## src/rtl/eth_10g_lf_pkg.sv

```systemverilog
// Shared types for the 10G link-fault sequencer: FSM states, RX status codes
// and the state-to-event encoding.
package eth_10g_lf_pkg;

  typedef enum logic [1:0] {
    LINK_OK = 2'b00,
    LOCAL   = 2'b01,
    REMOTE  = 2'b10,
    HOLD    = 2'b11
  } lf_state_t;

  localparam logic [1:0] LF_NONE   = 2'b00;
  localparam logic [1:0] LF_LOCAL  = 2'b01;
  localparam logic [1:0] LF_REMOTE = 2'b10;
  localparam logic [1:0] LF_RSVD   = 2'b11;

  function automatic logic [1:0] state_code(input lf_state_t s);
    logic [1:0] code;
    code = 2'b11;
    case (s)
      LINK_OK: code = 2'b00;
      LOCAL:   code = 2'b01;
      REMOTE:  code = 2'b10;
      HOLD:    code = 2'b11;
      default: code = 2'b11;
    endcase
    return code;
  endfunction

endpackage

```

## src/rtl/eth_10g_lf_debounce.sv

```systemverilog
// Accepts a link-fault status once it has been seen DEBOUNCE_CYCLES times in a row
// on valid cycles; reserved codes and idle cycles neither extend nor break a run.
module eth_10g_lf_debounce
  import eth_10g_lf_pkg::*;
#(
  parameter int DEBOUNCE_CYCLES = 4
) (
  input  logic       clk,
  input  logic       rst,
  input  logic [1:0] in_data,
  input  logic       in_valid,
  output logic [1:0] acc,
  output logic       acc_valid
);

  localparam int DW = $clog2(DEBOUNCE_CYCLES + 1);
  localparam logic [DW-1:0] DMAX = DW'(DEBOUNCE_CYCLES);

  logic [1:0]    cand_q, cand_d;
  logic [DW-1:0] dcnt_q, dcnt_d;

  always_comb begin
    cand_d = cand_q;
    dcnt_d = dcnt_q;
    if (in_valid && (in_data != LF_RSVD)) begin
      if (in_data == cand_q) begin
        if (dcnt_q != DMAX) dcnt_d = dcnt_q + DW'(1);
      end else begin
        cand_d = in_data;
        dcnt_d = DW'(1);
      end
    end
  end

  always_ff @(posedge clk or posedge rst) begin
    if (rst) begin
      cand_q <= LF_NONE;
      dcnt_q <= '0;
    end else begin
      cand_q <= cand_d;
      dcnt_q <= dcnt_d;
    end
  end

  assign acc       = cand_q;
  assign acc_valid = (dcnt_q == DMAX);

endmodule

```

## src/rtl/eth_10g_link_fault_sequencer.sv

```systemverilog
// Link-fault FSM driving the TX reconciliation controls, with a hold-off timer,
// a single-entry status-change event slot and a saturating fault counter.
module eth_10g_link_fault_sequencer
  import eth_10g_lf_pkg::*;
#(
  parameter int DEBOUNCE_CYCLES = 4,
  parameter int HOLD_CYCLES     = 128,
  parameter int CNT_W           = 16
) (
  input  logic             clk,
  input  logic             reset,
  input  logic [1:0]       in_data,
  input  logic             in_valid,
  output logic [1:0]       out_data,
  output logic             out_valid,
  input  logic             out_ready,
  output logic             evt_overflow,
  output logic             tx_send_rf,
  output logic             tx_send_idle,
  output logic             link_up,
  output logic [CNT_W-1:0] fault_count,
  input  logic             clr_count
);

  localparam int HW = (HOLD_CYCLES > 1) ? $clog2(HOLD_CYCLES) : 1;
  localparam logic [HW-1:0] HOLD_INIT = HW'(HOLD_CYCLES - 1);

  logic [1:0] acc;
  logic       acc_valid;

  eth_10g_lf_debounce #(.DEBOUNCE_CYCLES(DEBOUNCE_CYCLES)) u_debounce (
    .clk       (clk),
    .rst       (reset),
    .in_data   (in_data),
    .in_valid  (in_valid),
    .acc       (acc),
    .acc_valid (acc_valid)
  );

  lf_state_t        state_q, state_d;
  logic [HW-1:0]    hold_tmr_q, hold_tmr_d;
  logic             out_valid_q, out_valid_d;
  logic [1:0]       out_data_q, out_data_d;
  logic             evt_ovf_q, evt_ovf_d;
  logic [CNT_W-1:0] fault_cnt_q, fault_cnt_d;
  logic             state_chg;

  always_comb begin
    state_d    = state_q;
    hold_tmr_d = hold_tmr_q;
    case (state_q)
      LINK_OK: begin
        if (acc_valid && acc == LF_LOCAL)       state_d = LOCAL;
        else if (acc_valid && acc == LF_REMOTE) state_d = REMOTE;
      end
      LOCAL: begin
        if (acc_valid && acc == LF_REMOTE) state_d = REMOTE;
        else if (acc_valid && acc == LF_NONE) begin
          state_d    = HOLD;
          hold_tmr_d = HOLD_INIT;
        end
      end
      REMOTE: begin
        if (acc_valid && acc == LF_LOCAL) state_d = LOCAL;
        else if (acc_valid && acc == LF_NONE) begin
          state_d    = HOLD;
          hold_tmr_d = HOLD_INIT;
        end
      end
      HOLD: begin
        // Timer only runs on accepted no-fault; a fault beats expiry.
        if (acc_valid && acc == LF_LOCAL)       state_d = LOCAL;
        else if (acc_valid && acc == LF_REMOTE) state_d = REMOTE;
        else if (acc_valid && acc == LF_NONE) begin
          if (hold_tmr_q == '0) state_d = LINK_OK;
          else                  hold_tmr_d = hold_tmr_q - HW'(1);
        end
      end
      default: state_d = HOLD;
    endcase
  end

  assign state_chg = (state_d != state_q);

  always_comb begin
    out_valid_d = out_valid_q;
    out_data_d  = out_data_q;
    evt_ovf_d   = evt_ovf_q;
    fault_cnt_d = fault_cnt_q;
    if (state_chg) begin
      out_valid_d = 1'b1;
      out_data_d  = state_code(state_d);
      if (out_valid_q && !out_ready) evt_ovf_d = 1'b1;
    end else if (out_valid_q && out_ready) begin
      out_valid_d = 1'b0;
    end
    if (state_chg && (state_d == LOCAL || state_d == REMOTE) && (fault_cnt_q != '1))
      fault_cnt_d = fault_cnt_q + CNT_W'(1);
    if (clr_count) begin
      fault_cnt_d = '0;
      evt_ovf_d   = 1'b0;
    end
  end

  always_ff @(posedge clk or posedge reset) begin
    if (reset) begin
      state_q     <= HOLD;
      hold_tmr_q  <= HOLD_INIT;
      out_valid_q <= 1'b0;
      out_data_q  <= 2'b11;
      evt_ovf_q   <= 1'b0;
      fault_cnt_q <= '0;
    end else begin
      state_q     <= state_d;
      hold_tmr_q  <= hold_tmr_d;
      out_valid_q <= out_valid_d;
      out_data_q  <= out_data_d;
      evt_ovf_q   <= evt_ovf_d;
      fault_cnt_q <= fault_cnt_d;
    end
  end

  assign out_valid    = out_valid_q;
  assign out_data     = out_data_q;
  assign evt_overflow = evt_ovf_q;
  assign fault_count  = fault_cnt_q;
  assign tx_send_rf   = (state_q == LOCAL);
  assign tx_send_idle = (state_q == REMOTE) || (state_q == HOLD);
  assign link_up      = (state_q == LINK_OK);

endmodule

```

## config.mk

```make
export PLATFORM = ihp-sg13g2
export DESIGN_NAME = eth_10g_link_fault_sequencer
export DESIGN_NICKNAME = d
export VERILOG_FILES = /design/src/rtl/eth_10g_lf_pkg.sv /design/src/rtl/eth_10g_lf_debounce.sv /design/src/rtl/eth_10g_link_fault_sequencer.sv
export SDC_FILE = /design/constraint.sdc
export NUM_CORES = 1
export LEC_CHECK = 0
export BUFFER_PORTS_ARGS = -buffer_cell sg13g2_buf_2
export CAP_MARGIN = 20
export CORE_UTILIZATION = 45
export DETAILED_ROUTE_END_ITERATION = 10
export PLACE_DENSITY = 0.66
export SKIP_LAST_GASP = 1
export SYNTH_ARGS = -nofsm -noshare
export SYNTH_HDL_FRONTEND = slang
export SYNTH_SLANG_ARGS = --single-unit
```

## constraint.sdc

```tcl
create_clock -name clk -period 1.9 [get_ports clk]
set_input_delay 0.38 -clock clk [delete_from_list [all_inputs] [get_ports clk]]
set_output_delay 0.38 -clock clk [all_outputs]
set_load 0.02 [all_outputs]
```

==> Word-level counts from Yosys, hierarchy flattened <==
Cells that the tools add are included.
{ "totals": {"in_bits": 7, "output_inout_bits": 23, "ff_bits": 34, "elab_cells": 85} }
{ "op_classes": {"addsub": 3, "n_reduce_logical": 24, "n_eq_ne": 21, "bitwise_logic": 1, "mux": 28} }
{ "ops": {"columns": ["operator", "n"], "rows": [
  ["$mux 7", 7],
  ["$mux 16", 2],
  ["$pmux 7 s3", 1],
  ["$mux 2", 9],
  ["$add 16x1->16 const B", 1],
  ["$ne 16x16->1 const B", 1],
  ["$ne 2x2->1 const B", 8],
  ["$pmux 2 s4", 2],
  ["$eq 2x2->1 const B", 5],
  ["$logic_and 1x1->1", 8],
  ["$reduce_bool 2->1", 4],
  ["$logic_not 7->1", 1],
  ["$reduce_and 7->1", 1],
  ["$sub 7x1->7 const B", 1],
  ["$eq 2x1->1 const B", 3],
  ["$logic_not 2->1", 3],
  ["$mux 3", 2],
  ["$reduce_and 2->1", 3],
  ["$mux 1", 5],
  ["$add 3x1->3 const B", 1],
  ["$eq 3x3->1 const B", 1],
  ["$ne 3x3->1 const B", 1],
  ["$reduce_bool 3->1", 1],
  ["$eq 2x2->1", 1],
  ["other kinds (4)", 5]
]} }

==> Logic depth before layout (Yosys ltp) <==
Gate-level depths: netlist (run 1).
{ "logic_depth": {"word_depth": 12, "ltp_mapped": 8, "depth_no_buf": 5} }

==> Modules after synthesis <==
Synthesis (run 1) repeated with hierarchy kept, for this count alone.
{ "unflattened": {"cells_unflattened": 220, "hier_area_um2": 3543.3} }
{ "modules_own_cells": {"columns": ["mod", "instances", "area_each_um2", "cells_per_inst", "seq_area_each_um2"], "rows": [
  ["eth_10g_link_fault_sequencer", 1, 3049.8, 191, 1420.7],
  ["eth_10g_lf_debounce", 1, 493.5, 29, 244.9]
]} }

==> Worst setup path after synthesis (run 1) <==
No wires, ideal clock.
{ "synth_path": {"path_kind": "register to register", "startpoint": "reg fault_cnt_q[0] (netlist: fault_count[0])", "endpoint": "reg fault_cnt_q[8] (netlist: fault_count[8])", "path_slack_ns": 0.601, "n_path_buf": 1, "required_time_ns": 1.774, "period_less_slack_ns": 1.299, "path_stages_with_launch": 7, "setup_ns": 0.126, "t_arrival_ns": 1.173, "cell_sequence": "dfrbpq_1 nand4_1 nor4_2 a221oi_1 buf_4 a21o_1 a21oi_2"} }
{ "synth_between": {"elab_chain_len": 3, "elab_cells_between_ends": 6, "cone_classes": "add/sub: 1; eq/ne: 1; mux: 2; reduce/logical: 2"} }
{ "synth_lines": {"columns": ["item", "line", "rtl"], "rows": [
  ["start: declaration", "eth_10g_link_fault_sequencer.sv:45", "logic [CNT_W-1:0] fault_cnt_q, fault_cnt_d;"],
  ["start signal: assignment", "eth_10g_link_fault_sequencer.sv:119", "fault_cnt_q <= fault_cnt_d;"],
  ["$add 16x1->16 or $ne 16x16->1 (tied branches)", "eth_10g_link_fault_sequencer.sv:98, eth_10g_link_fault_sequencer.sv:97", null],
  ["$mux 16 or $logic_and 1x1->1 (tied branches)", "eth_10g_link_fault_sequencer.sv:97", "if (state_chg && (state_d == LOCAL || state_d == REMOTE) && (fault_cnt_q != '1))"],
  ["$mux 16 or $reduce_bool 2->1 (tied branches)", null, null]
]} }
Several ways; a longest one is shown, not always the timed one. The select of a mux whose other input is x is not followed.
A chain may end at the register's enable or synchronous reset.

==> Worst setup path after layout (run 1) <==
{ "layout_path": {"startpoint": "reg u_debounce.dcnt_q[0]", "endpoint": "reg fault_cnt_q[9] (netlist: fault_count[9])"} }
{ "layout_between": {"elab_chain_len": 11, "elab_cells_between_ends": 20, "cone_classes": "eq/ne: 4; mux: 9; reduce/logical: 7"} }
{ "layout_lines": {"columns": ["item", "line", "rtl"], "rows": [
  ["start: declaration", "eth_10g_lf_debounce.sv:20", "logic [DW-1:0] dcnt_q, dcnt_d;"],
  ["start signal: assignment", "eth_10g_lf_debounce.sv:41", "dcnt_q <= dcnt_d;"],
  ["$eq 3x3->1 (*)", "eth_10g_lf_debounce.sv:46", "assign acc_valid = (dcnt_q == DMAX);"],
  ["$logic_and 1x1->1", "eth_10g_link_fault_sequencer.sv:58, eth_10g_link_fault_sequencer.sv:65, eth_10g_link_fault_sequencer.sv:74", null],
  ["$mux 2", "eth_10g_link_fault_sequencer.sv:74", "else if (acc_valid && acc == LF_NONE) begin"],
  ["$mux 2", "eth_10g_link_fault_sequencer.sv:73", "else if (acc_valid && acc == LF_REMOTE) state_d = REMOTE;"],
  ["$mux 2", "eth_10g_link_fault_sequencer.sv:72", "if (acc_valid && acc == LF_LOCAL) state_d = LOCAL;"],
  ["$pmux 2 s4 (*)", "eth_10g_link_fault_sequencer.sv:51", "case (state_q)"],
  ["$eq 2x1->1 or $eq 2x2->1 (tied branches)", "eth_10g_link_fault_sequencer.sv:97", null],
  ["$logic_or 1x1->1", "eth_10g_link_fault_sequencer.sv:97", null],
  ["$logic_and 1x1->1 (*) (2 in series)", "eth_10g_link_fault_sequencer.sv:97", null],
  ["$reduce_bool 2->1 (no source line) (*)", null, null]
]} }
Mark *: on every way between the ends. The rest lies on a longest branch, timed or not.

==> results.sh, run 1 <==
export IMPL_multi_input_area_mm2=0.001764
export IMPL_die_y_um=124.9
export IMPL_ys_flop_type="dfrbpq_1"
export IMPL_tightest_slew_ns=0.4592
export IMPL_p_leak_uw=0.2496
export IMPL_grt_pass1_wl_um=10170
export IMPL_routed_wl_um=6214
export IMPL_tap_cells=0
export IMPL_ctsHtreeMaxLevel=3
export IMPL_whs_path_depth=2
export IMPL_postCtsSetupRepairBufs=0
export IMPL_synth_top_area_share_pct=45.77
export IMPL_portBuffers=29
export IMPL_finClkSkew_ns=0.005513
export IMPL_synth_nets=238
export IMPL_rsz0062_at_grt="no"
export IMPL_cts_resized=0
export IMPL_core_area_mm2=0.007762
export IMPL_first_pass_iters=5
export IMPL_start_kind="register"
export IMPL_chipWidth_um=124.9
export IMPL_p_clk_share_pct=20.9
export IMPL_clk_pin_slew_worst_paths_ns=0.04
export IMPL_synth_seq_area_share_pct=45.77
export IMPL_power_density_mw_per_mm2=417.3
export IMPL_setup_violations=0
export IMPL_internal_power_uw=1323
export IMPL_ff2ff_path_depth=5
export IMPL_drc_errors=0
export IMPL_fin_crit_ns=1.539
export IMPL_vdd_ir_drop_max_mv=2.641
export IMPL_die_area_mm2=0.01561
export IMPL_p_switching_uw=371.9
export IMPL_io_pins=30
export IMPL_finalWeightedCongestion=0.4662
export IMPL_ys_warnings_count=1
export IMPL_cap_violations=0
export IMPL_hold_violations=0
export IMPL_overflow=0
export IMPL_synthTopCellsByCount="dfrbpq_1, inv_1, nand3_1"
export IMPL_drt_iter0_drc=118
export IMPL_p_comb_share_pct=16.7
export IMPL_synth_distinct_cells=30
export IMPL_relSlewSlack_pct=81.69
export IMPL_diodes=0
export IMPL_cp_max_fo=7
export IMPL_fin_nets=281
export IMPL_synth_area_top_cells="dfrbpq_1, mux2_1, nand3_1, o21ai_1, a21oi_1"
export IMPL_status="finished, final reports clean"
export IMPL_holdBufCountCts=0
export IMPL_seq_area_mm2=0.001666
export IMPL_antenna_found_initial=0
export IMPL_synth_area_per_cell_um2=15.76
export IMPL_fin_setup_tns_ns=0
export IMPL_cts_tree="built"
export IMPL_clockBufferDepth=2
export IMPL_crit_arrival_ns=1.64
export IMPL_synth_cell_area_mm2=0.003640
export IMPL_cp_end_kind="register"
export IMPL_drv_fanout=0
export IMPL_post_synth_top_count_cell="dfrbpq_1"
export IMPL_grt_pass1_vias=1796
export IMPL_p_total_uw=1695
export IMPL_drtAntennaViolNets=0
export IMPL_drive_gt1_share_pct=16.55
export IMPL_drv_slew=0
export IMPL_viasPerCell=6.360
export IMPL_crit_type="register to register"
export IMPL_seqPwrFrac_pct=62.4
export IMPL_cp_required_ns=2.00
export IMPL_route_vias_total=1768
export IMPL_hp_class="register to register"
export IMPL_fillers=441
export IMPL_numCtsBuffers=9
export IMPL_ys_ff_latch=34
export IMPL_yosys_area_top_type="dfrbpq_1"
export IMPL_dp_hpwl_um=4733
export IMPL_clkLatencyLatePin_ns=0.22
export IMPL_hold_ws_ns=0.3045
export IMPL_placementRows=23
export IMPL_fmax_ghz=0.6498
export IMPL_root_buffer="buf_4"
export IMPL_syn_inst=231
export IMPL_period_share_pct=80.99
export IMPL_p_sw_share_pct=21.93
export IMPL_syn_to_final_growth_pct=11.62
export IMPL_wl_per_cell_um=22.35
export IMPL_grt_max_degree=9
export IMPL_start_util_pct=46.89
export IMPL_track_usage_pct=5.782
export IMPL_numClockSinks=34
-- layer usage --
metal | vias to the layer above | wire [um] | global-route usage (%)
Metal5 | - | 0 | 0
Metal4 | 0 | 129 | 0
Metal3 | 28 | 2925 | 9.745
Metal2 | 806 | 3160 | 13.87
Metal1 | 934 | - | -
-- sequential cells by signal, summed over array words and instances (netlist names) --
register / count
evt_overflow: 1
fault_count: 16
hold_tmr_q: 7
out_data: 2
out_valid: 1
state_q: 2
u_debounce.acc: 2
u_debounce.dcnt_q: 3
-- power by group through the flow --
stage	sequential (uW)	combinational (uW)	clock (uW)
global placement	1070	280	0
detailed placement	1070	283	0
finish	1060	283	354
floorplan	1060	225	0
global route	1060	314	397
CTS	1060	284	366
-- layout by cell type, fill, tap and decap left out --
cell and n:
inv_1 24, nand4_1 6, nand3_1 17, nand2b_1 7, nor2b_1 8, buf_4 9
buf_2 29, nand2_1 14, xnor2_1 7, nor4_1 6, a22oi_1 6, nand2b_2 1
a21oi_1 15, nor4_2 2, nor3_1 4, or3_1 1, mux2_1 10, a21oi_2 4
nor2_1 15, or2_2 1, or2_1 3, buf_1 15, and2_1 6, o21ai_1 16
and4_1 3, dfrbpq_1 34, a221oi_1 4, and3_1 3, or4_1 2, a21o_1 6
-- area by class of cell --
| class | instances | area share (%) |
|---|---|---|
| sequential | 34 | 41.00 |
| timing repair buffer | 44 | 9.156 |
| multi-input combinational | 167 | 43.41 |
| clock inverter | 6 | 0.8039 |
| clock buffer | 9 | 3.216 |
| inverter | 18 | 2.412 |
-- critical path, cell delays in order (launching register included) --
cell,delay [ns]
dfrbpq_1,0.22
nand2b_2,0.17
or4_1,0.30
a221oi_1,0.44
nand3_1,0.19
a21oi_2,0.09
-- path summary, 6_finish.rpt --
| path | slack [ns] | endpoint | startpoint |
|---|---|---|---|
| max in group asynchronous | 0.98 | u_debounce.acc[0]$_DFFE_PP0P_ | reset |
| worst max-delay path | 0.36 | fault_count[9]$_DFFE_PP0P_ | u_debounce.dcnt_q[0]$_DFFE_PP0P_ |
| min in group asynchronous | 0.51 | u_debounce.dcnt_q[0]$_DFFE_PP0P_ | reset |
| worst min-delay path | 0.30 | hold_tmr_q[3]$_DFFE_PP1P_ | hold_tmr_q[3]$_DFFE_PP1P_ |
| worst max register to register | 0.36 | fault_count[9]$_DFFE_PP0P_ | u_debounce.dcnt_q[0]$_DFFE_PP0P_ |
| worst min register to register | 0.30 | hold_tmr_q[3]$_DFFE_PP1P_ | hold_tmr_q[3]$_DFFE_PP1P_ |
-- metrics by stage --
| stage | worst slack [ns] | util (%) | cell area (um^2) | cells |
|---|---|---|---|---|
| floorplan | 0.6007 | - | 3640 | 231 |
| global placement | 0.4421 | 50.23 | 3899 | 263 |
| detailed placement | 0.3783 | 50.23 | 3899 | 263 |
| CTS | 0.3532 | 52.34 | 4062 | 278 |
| global route | 0.2181 | 52.34 | 4062 | 278 |
| finish | 0.3611 | 52.34 | 4062 | 278 |
-- kinds of logic after synthesis --
group / Yosys count / share of synthesized area [%]
compound gates: 51 / 14.80
simple gates: 99 / 25.87
buf+inv: 30 / 5.783
xor+xnor: 7 / 2.792
mux: 10 / 4.985
flops: 34 / 45.77
Power figures use the tool's default switching activity.
==> inputs of run 2 (changes only) <==
- ABC_AREA: not set -> 1
- PLACE_DENSITY: 0.66 -> 0.69
- clock period: 1.9 -> 1.4 ns (I/O delays scaled with it)
==> results.sh, run 2 <==
export IMPL_drv_slew=0
export IMPL_io_pins=30
export IMPL_finClkSkew_ns=0.009271
export IMPL_placed_cell_area_mm2=0.004177
export IMPL_numClockSinks=34
export IMPL_drv_fanout=0
export IMPL_fin_crit_ns=1.506
export IMPL_p_total_uw=2413
export IMPL_power_density_mw_per_mm2=508.1
export IMPL_finalWeightedCongestion=0.4812
export IMPL_portBuffers=29
export IMPL_fin_nets=380
export IMPL_utilization_pct=65.36
export IMPL_period_share_pct=107.6
export IMPL_cp_end_kind="register"
export IMPL_first_pass_iters=4
export IMPL_die_y_um=123.0
export IMPL_tap_cells=0
export IMPL_relSlewSlack_pct=92.74
export IMPL_route_vias_total=1962
export IMPL_synth_nets=267
export IMPL_drt_iter0_drc=89
export IMPL_root_buffer="buf_4"
export IMPL_cts_tree="built"
export IMPL_die_area_mm2=0.01513
export IMPL_core_area_mm2=0.007265
export IMPL_synth_cell_area_mm2=0.003484
export IMPL_diodes=0
export IMPL_synth_seq_area_share_pct=47.81
export IMPL_ctsHtreeMaxLevel=3
export IMPL_fmax_ghz=0.6641
export IMPL_overflow=0
export IMPL_numCtsBuffers=9
export IMPL_status="finished with violations"
export IMPL_chipWidth_um=123.0
export IMPL_holdBufCountCts=0
export IMPL_grt_max_degree=9
export IMPL_post_synth_top_count_cell="nand2_1"
export IMPL_clkLatencyLatePin_ns=0.22
export IMPL_crit_type="register to register"
export IMPL_placementRows=22
export IMPL_final_cell_mix="buf_1, inv_1, buf_2"
export IMPL_cp_required_ns=1.50
export IMPL_start_util_pct=47.95
export IMPL_start_kind="register"
export IMPL_ys_warnings_count=1
export IMPL_viasPerCell=5.190
export IMPL_synth_distinct_cells=25
export IMPL_hold_violations=0
export IMPL_largest_reg_flops=16
export IMPL_ys_ff_latch=34
export IMPL_dp_hpwl_um=4967
export IMPL_crit_arrival_ns=1.61
export IMPL_final_common_cell="buf_1"
export IMPL_vdd_ir_drop_max_mv=3.912
export IMPL_drtAntennaViolNets=0
export IMPL_synth_area_per_cell_um2=13.40
export IMPL_worst_slack_ns=-0.1059
export IMPL_cap_violations=0
export IMPL_syn_inst=260
export IMPL_synth_top_area_share_pct=47.81
export IMPL_grt_pass1_vias=2007
export IMPL_grt_pass1_wl_um=11120
export IMPL_cp_max_fo=6
export IMPL_clockBufferDepth=2
export IMPL_setup_violations=17
export IMPL_routed_wl_um=6919
export IMPL_antenna_found_initial=0
export IMPL_drive_gt1_share_pct=30.95
export IMPL_synthTopCellsByCount="nand2_1, inv_1, dfrbpq_1"
export IMPL_drc_errors=0
export IMPL_rsz0062_at_grt="yes"
export IMPL_track_usage_pct=6.264
export IMPL_tightest_slew_ns=0.1821
export IMPL_syn_to_final_growth_pct=36.30
export IMPL_wl_per_cell_um=18.30
export IMPL_ff2ff_path_depth=12
export IMPL_failed_checks="setup timing"
export IMPL_whs_path_depth=3
export IMPL_yosys_area_top_type="dfrbpq_1"
export IMPL_p_leak_uw=0.1802
export IMPL_hp_class="input pin to register"
export IMPL_synth_area_top_cells="dfrbpq_1, nand2_1, inv_1, nor2_1, nand3_1"
export IMPL_clk_pin_slew_worst_paths_ns=0.05
export IMPL_ys_flop_type="dfrbpq_1"
export IMPL_final_cell_area_mm2=0.004748
## run 2: cell types whose count changed after synthesis, moves of 6 or more
cell | before | now
and2_1 | 6 | 0
inv_1 | 18 | 41
mux2_1 | 10 | 1
nand2_1 | 14 | 65
nor2_1 | 15 | 29
nor2b_1 | 8 | 1
nor3_1 | 4 | 15
o21ai_1 | 16 | 10
## run 2: metal layers
metal / global-route usage [%] / routed length, um
Metal5: 0 / 0
Metal4: 0 / 142
Metal3: 9.926 / 2972
Metal2: 15.86 / 3804
## run 2: through the flow
stage	setup slack (ns)	hold WS [ns]	setup TNS, ns	cells
finish	-0.1059	0.2424	-1.461	378
global route	-0.2596	0.2326	-4.556	378
CTS	-0.07446	0.2368	-0.9908	370
detailed placement	-0.1855	0.2828	-2.828	343
global placement	-0.1404	0.2779	-2.063	343
floorplan	-0.2166	0.2646	-2.845	260
## run 2: path summary, 6_finish.rpt
kind	to	slack (ns)	start
min in group asynchronous	u_debounce.dcnt_q[0]$_DFFE_PP0P_	0.40	reset
worst min-delay path	u_debounce.acc[0]$_DFFE_PP0P_	0.24	in_data[0]
worst max-delay path	fault_count[3]$_DFFE_PP0P_	-0.11	fault_count[2]$_DFFE_PP0P_
max in group asynchronous	fault_count[14]$_DFFE_PP0P_	0.65	reset
worst max register to register	fault_count[3]$_DFFE_PP0P_	-0.11	fault_count[2]$_DFFE_PP0P_
worst min register to register	out_data[1]$_DFFE_PP1P_	0.29	out_data[1]$_DFFE_PP1P_
## run 2: final cells by class
class,count,area (um^2)
Clock buffer,10,137.9
Clock inverter,6,32.66
Fill cell,404,2517
Inverter,41,230.4
Multi-Input combinational cell,180,1745
Sequential cell,34,1677
Timing Repair Buffer,107,925.3
## run 2: power breakdown
group	total [uW]	internal, uW	switching, uW
Combinational	423	181	242
Clock	496	256	240
Sequential	1490	1450	41.7
Total	2410	1890	523
## run 2: kinds of logic (layout without fill, tap and decap cells)
kind of cell,Yosys count,count (layout),synth area share (%)
buf+inv,46,164,7.708
compound gates,23,23,6.145
simple gates,152,152,36.15
xor+xnor,4,4,1.667
flops,34,34,47.81
mux,1,1,0.5208
## run 2: worst max-delay path, cell delays in order (launching register included)
cell      delay, ns
dfrbpq_2       0.19
inv_1          0.05
nor3_2         0.11
nand4_1        0.15
nor3_2         0.12
nand4_1        0.16
nor3_2         0.11
nand3_1        0.13
nand2_2        0.09
nand2_2        0.09
buf_8          0.11
nand2_2        0.04
nand2_2        0.04
## run 2: timing repair
action / 4_1_cts / 5_1_grt
setup buffers: 11 / 17
cloned: 0 / 0
resized for setup: 11 / 55
setup endpoints to repair: 20 / 26
pin swaps: 4 / 14
==> inputs of run 3 (changes only) <==
- GPL_TIMING_DRIVEN: not set -> 0
==> results.sh, run 3 (synthesis gave the netlist of run 2 again) <==
export IMPL_power_density_mw_per_mm2=531.7
export IMPL_placementRows=22
export IMPL_crit_arrival_ns=1.74
export IMPL_start_kind="register"
export IMPL_die_y_um=123.0
export IMPL_viasPerCell=5.293
export IMPL_first_pass_iters=4
export IMPL_seq_area_mm2=0.001678
export IMPL_fin_setup_tns_ns=-3.401
export IMPL_final_cell_area_mm2=0.004516
export IMPL_crit_slowest_cell="dfrbpq_2"
export IMPL_cts_tree="built"
export IMPL_core_area_mm2=0.007265
export IMPL_setup_violations=22
export IMPL_period_share_pct=116.9
export IMPL_ctsHtreeMaxLevel=3
export IMPL_die_area_mm2=0.01513
export IMPL_relSlewSlack_pct=89.28
export IMPL_largest_reg_flops=16
export IMPL_slowest_delay_ns=0.20
export IMPL_placed_cell_area_mm2=0.003825
export IMPL_worst_slack_ns=-0.2363
export IMPL_crit_top_cell="nand2_2"
export IMPL_fmax_ghz=0.6111
export IMPL_crit_type="register to register"
export IMPL_fin_nets=354
export IMPL_drtAntennaViolNets=0
export IMPL_chipWidth_um=123.0
export IMPL_grt_pass1_wl_um=11080
export IMPL_wl_per_cell_um=19.38
export IMPL_start_util_pct=47.95
export IMPL_final_cell_mix="inv_1, nand2_1, buf_1"
export IMPL_grt_max_degree=9
export IMPL_wl_metal4_um=136
export IMPL_cp_end_kind="register"
export IMPL_drt_iter0_drc=95
export IMPL_wirelength_metal2_um=3808
export IMPL_rsz0062_at_grt="yes"
export IMPL_numClockSinks=34
export IMPL_diodes=0
export IMPL_vdd_ir_drop_max_mv=6.975
export IMPL_clk_pin_slew_worst_paths_ns=0.04
export IMPL_clockBufferDepth=2
export IMPL_overflow=0
export IMPL_p_leak_uw=0.1946
export IMPL_fillers=404
export IMPL_r2r_slack_ns=-0.24
export IMPL_drive_gt1_share_pct=25.64
export IMPL_drc_errors=0
export IMPL_tap_cells=0
export IMPL_fin_crit_ns=1.636
export IMPL_syn_to_final_growth_pct=29.64
export IMPL_cp_required_ns=1.50
export IMPL_portBuffers=28
export IMPL_clkLatencyLatePin_ns=0.22
export IMPL_grt_pass1_vias=1831
export IMPL_track_usage_pct=6.442
export IMPL_cap_violations=0
export IMPL_cp_cell_sequence="nand2_2 -> nor2_2 -> nand3_1 -> nor2_2 -> nand2_2 -> nand2b_1 -> nand3_1 -> buf_2 -> xnor2_1 -> nor2_2 -> nand2_2 -> nand2_2 -> buf_8 -> buf_16 -> nand2_2 -> nand2_1"
export IMPL_wl_metal3_um=2857
export IMPL_crit_buf_inv=3
export IMPL_hold_violations=0
export IMPL_root_buffer="buf_4"
export IMPL_finalWeightedCongestion=0.4872
export IMPL_status="finished with violations"
export IMPL_critical_path_top_delay_family="simple AND/OR/NAND/NOR gates"
export IMPL_antenna_found_initial=0
export IMPL_failed_checks="setup timing"
export IMPL_hold_ws_ns=0.2443
export IMPL_multi_input_area_mm2=0.001664
export IMPL_drv_slew=0
export IMPL_routed_wl_um=6802
export IMPL_dp_hpwl_um=4767
export IMPL_cp_max_fo=8
export IMPL_numCtsBuffers=9
export IMPL_route_vias_total=1858
export IMPL_drv_fanout=0
export IMPL_hp_class="input pin to register"
export IMPL_tightest_slew_ns=0.2688
export IMPL_io_pins=30
export IMPL_finClkSkew_ns=0.006412
[run 3: final cells by class]
type | count | area share (%)
Sequential cell | 34 | 37.16
Multi-Input combinational cell | 180 | 36.84
Timing Repair Buffer | 76 | 15.91
Inverter | 41 | 4.942
Clock buffer | 9 | 2.893
Buffer | 5 | 1.527
Clock inverter | 6 | 0.7232
[run 3: path summary, 6_finish.rpt]
kind / start / endpoint / depth (start not counted)
worst max-delay path: hold_tmr_q[0]$_DFFE_PP1P_ / fault_count[2]$_DFFE_PP0P_ / 16
worst min-delay path: in_data[1] / u_debounce.acc[1]$_DFFE_PP0P_ / 3
worst max register to register: hold_tmr_q[0]$_DFFE_PP1P_ / fault_count[2]$_DFFE_PP0P_ / 16
worst min register to register: out_data[0]$_DFFE_PP1P_ / out_data[0]$_DFFE_PP1P_ / 2
max in group asynchronous: reset / u_debounce.acc[1]$_DFFE_PP0P_ / 5
min in group asynchronous: reset / fault_count[6]$_DFFE_PP0P_ / 3
[run 3: what timing repair did]
action | CTS | global route
pin swaps | 19 | 17
setup endpoints to repair | 26 | 23
hold buffers | 0 | 0
resized for setup | 29 | 19
setup buffers | 34 | 9
cloned | 0 | 0
[run 3: where the power goes]
part	internal, uW	switching [uW]
Sequential	1450	48.1
Clock	248	232
Combinational	193	226
Total	1890	507
[run 3: worst register-to-register path, stage delays in order (launching register included)]
cell	delay (ns)
dfrbpq_2	0.20
nand2_2	0.06
nor2_2	0.07
nand3_1	0.13
nor2_2	0.11
nand2_2	0.06
nand2b_1	0.05
nand3_1	0.11
buf_2	0.11
xnor2_1	0.10
nor2_2	0.10
nand2_2	0.11
nand2_2	0.06
buf_8	0.09
buf_16	0.07
nand2_2	0.05
nand2_1	0.03
[run 3: metal layers]
metal	track usage (%)	part of all wire, %	vias up
Metal1	-	-	1040
Metal4	0	2.0	0
Metal5	0	0	-
Metal2	16.69	56	783
Metal3	9.926	42	35
[run 3: stage by stage]
stage | power [uW] | utilization, % | std cells | setup slack [ns]
after CTS | 2361 | 59.72 | 342 | -0.2454
after detailed placement | 1809 | 52.65 | 299 | -0.6930
after floorplan | 1700 | - | 260 | -0.2166
after global routing | 2522 | 62.16 | 351 | -0.3836
after global placement | 1788 | 51.55 | 288 | -0.4947
final | 2401 | 62.16 | 351 | -0.2363
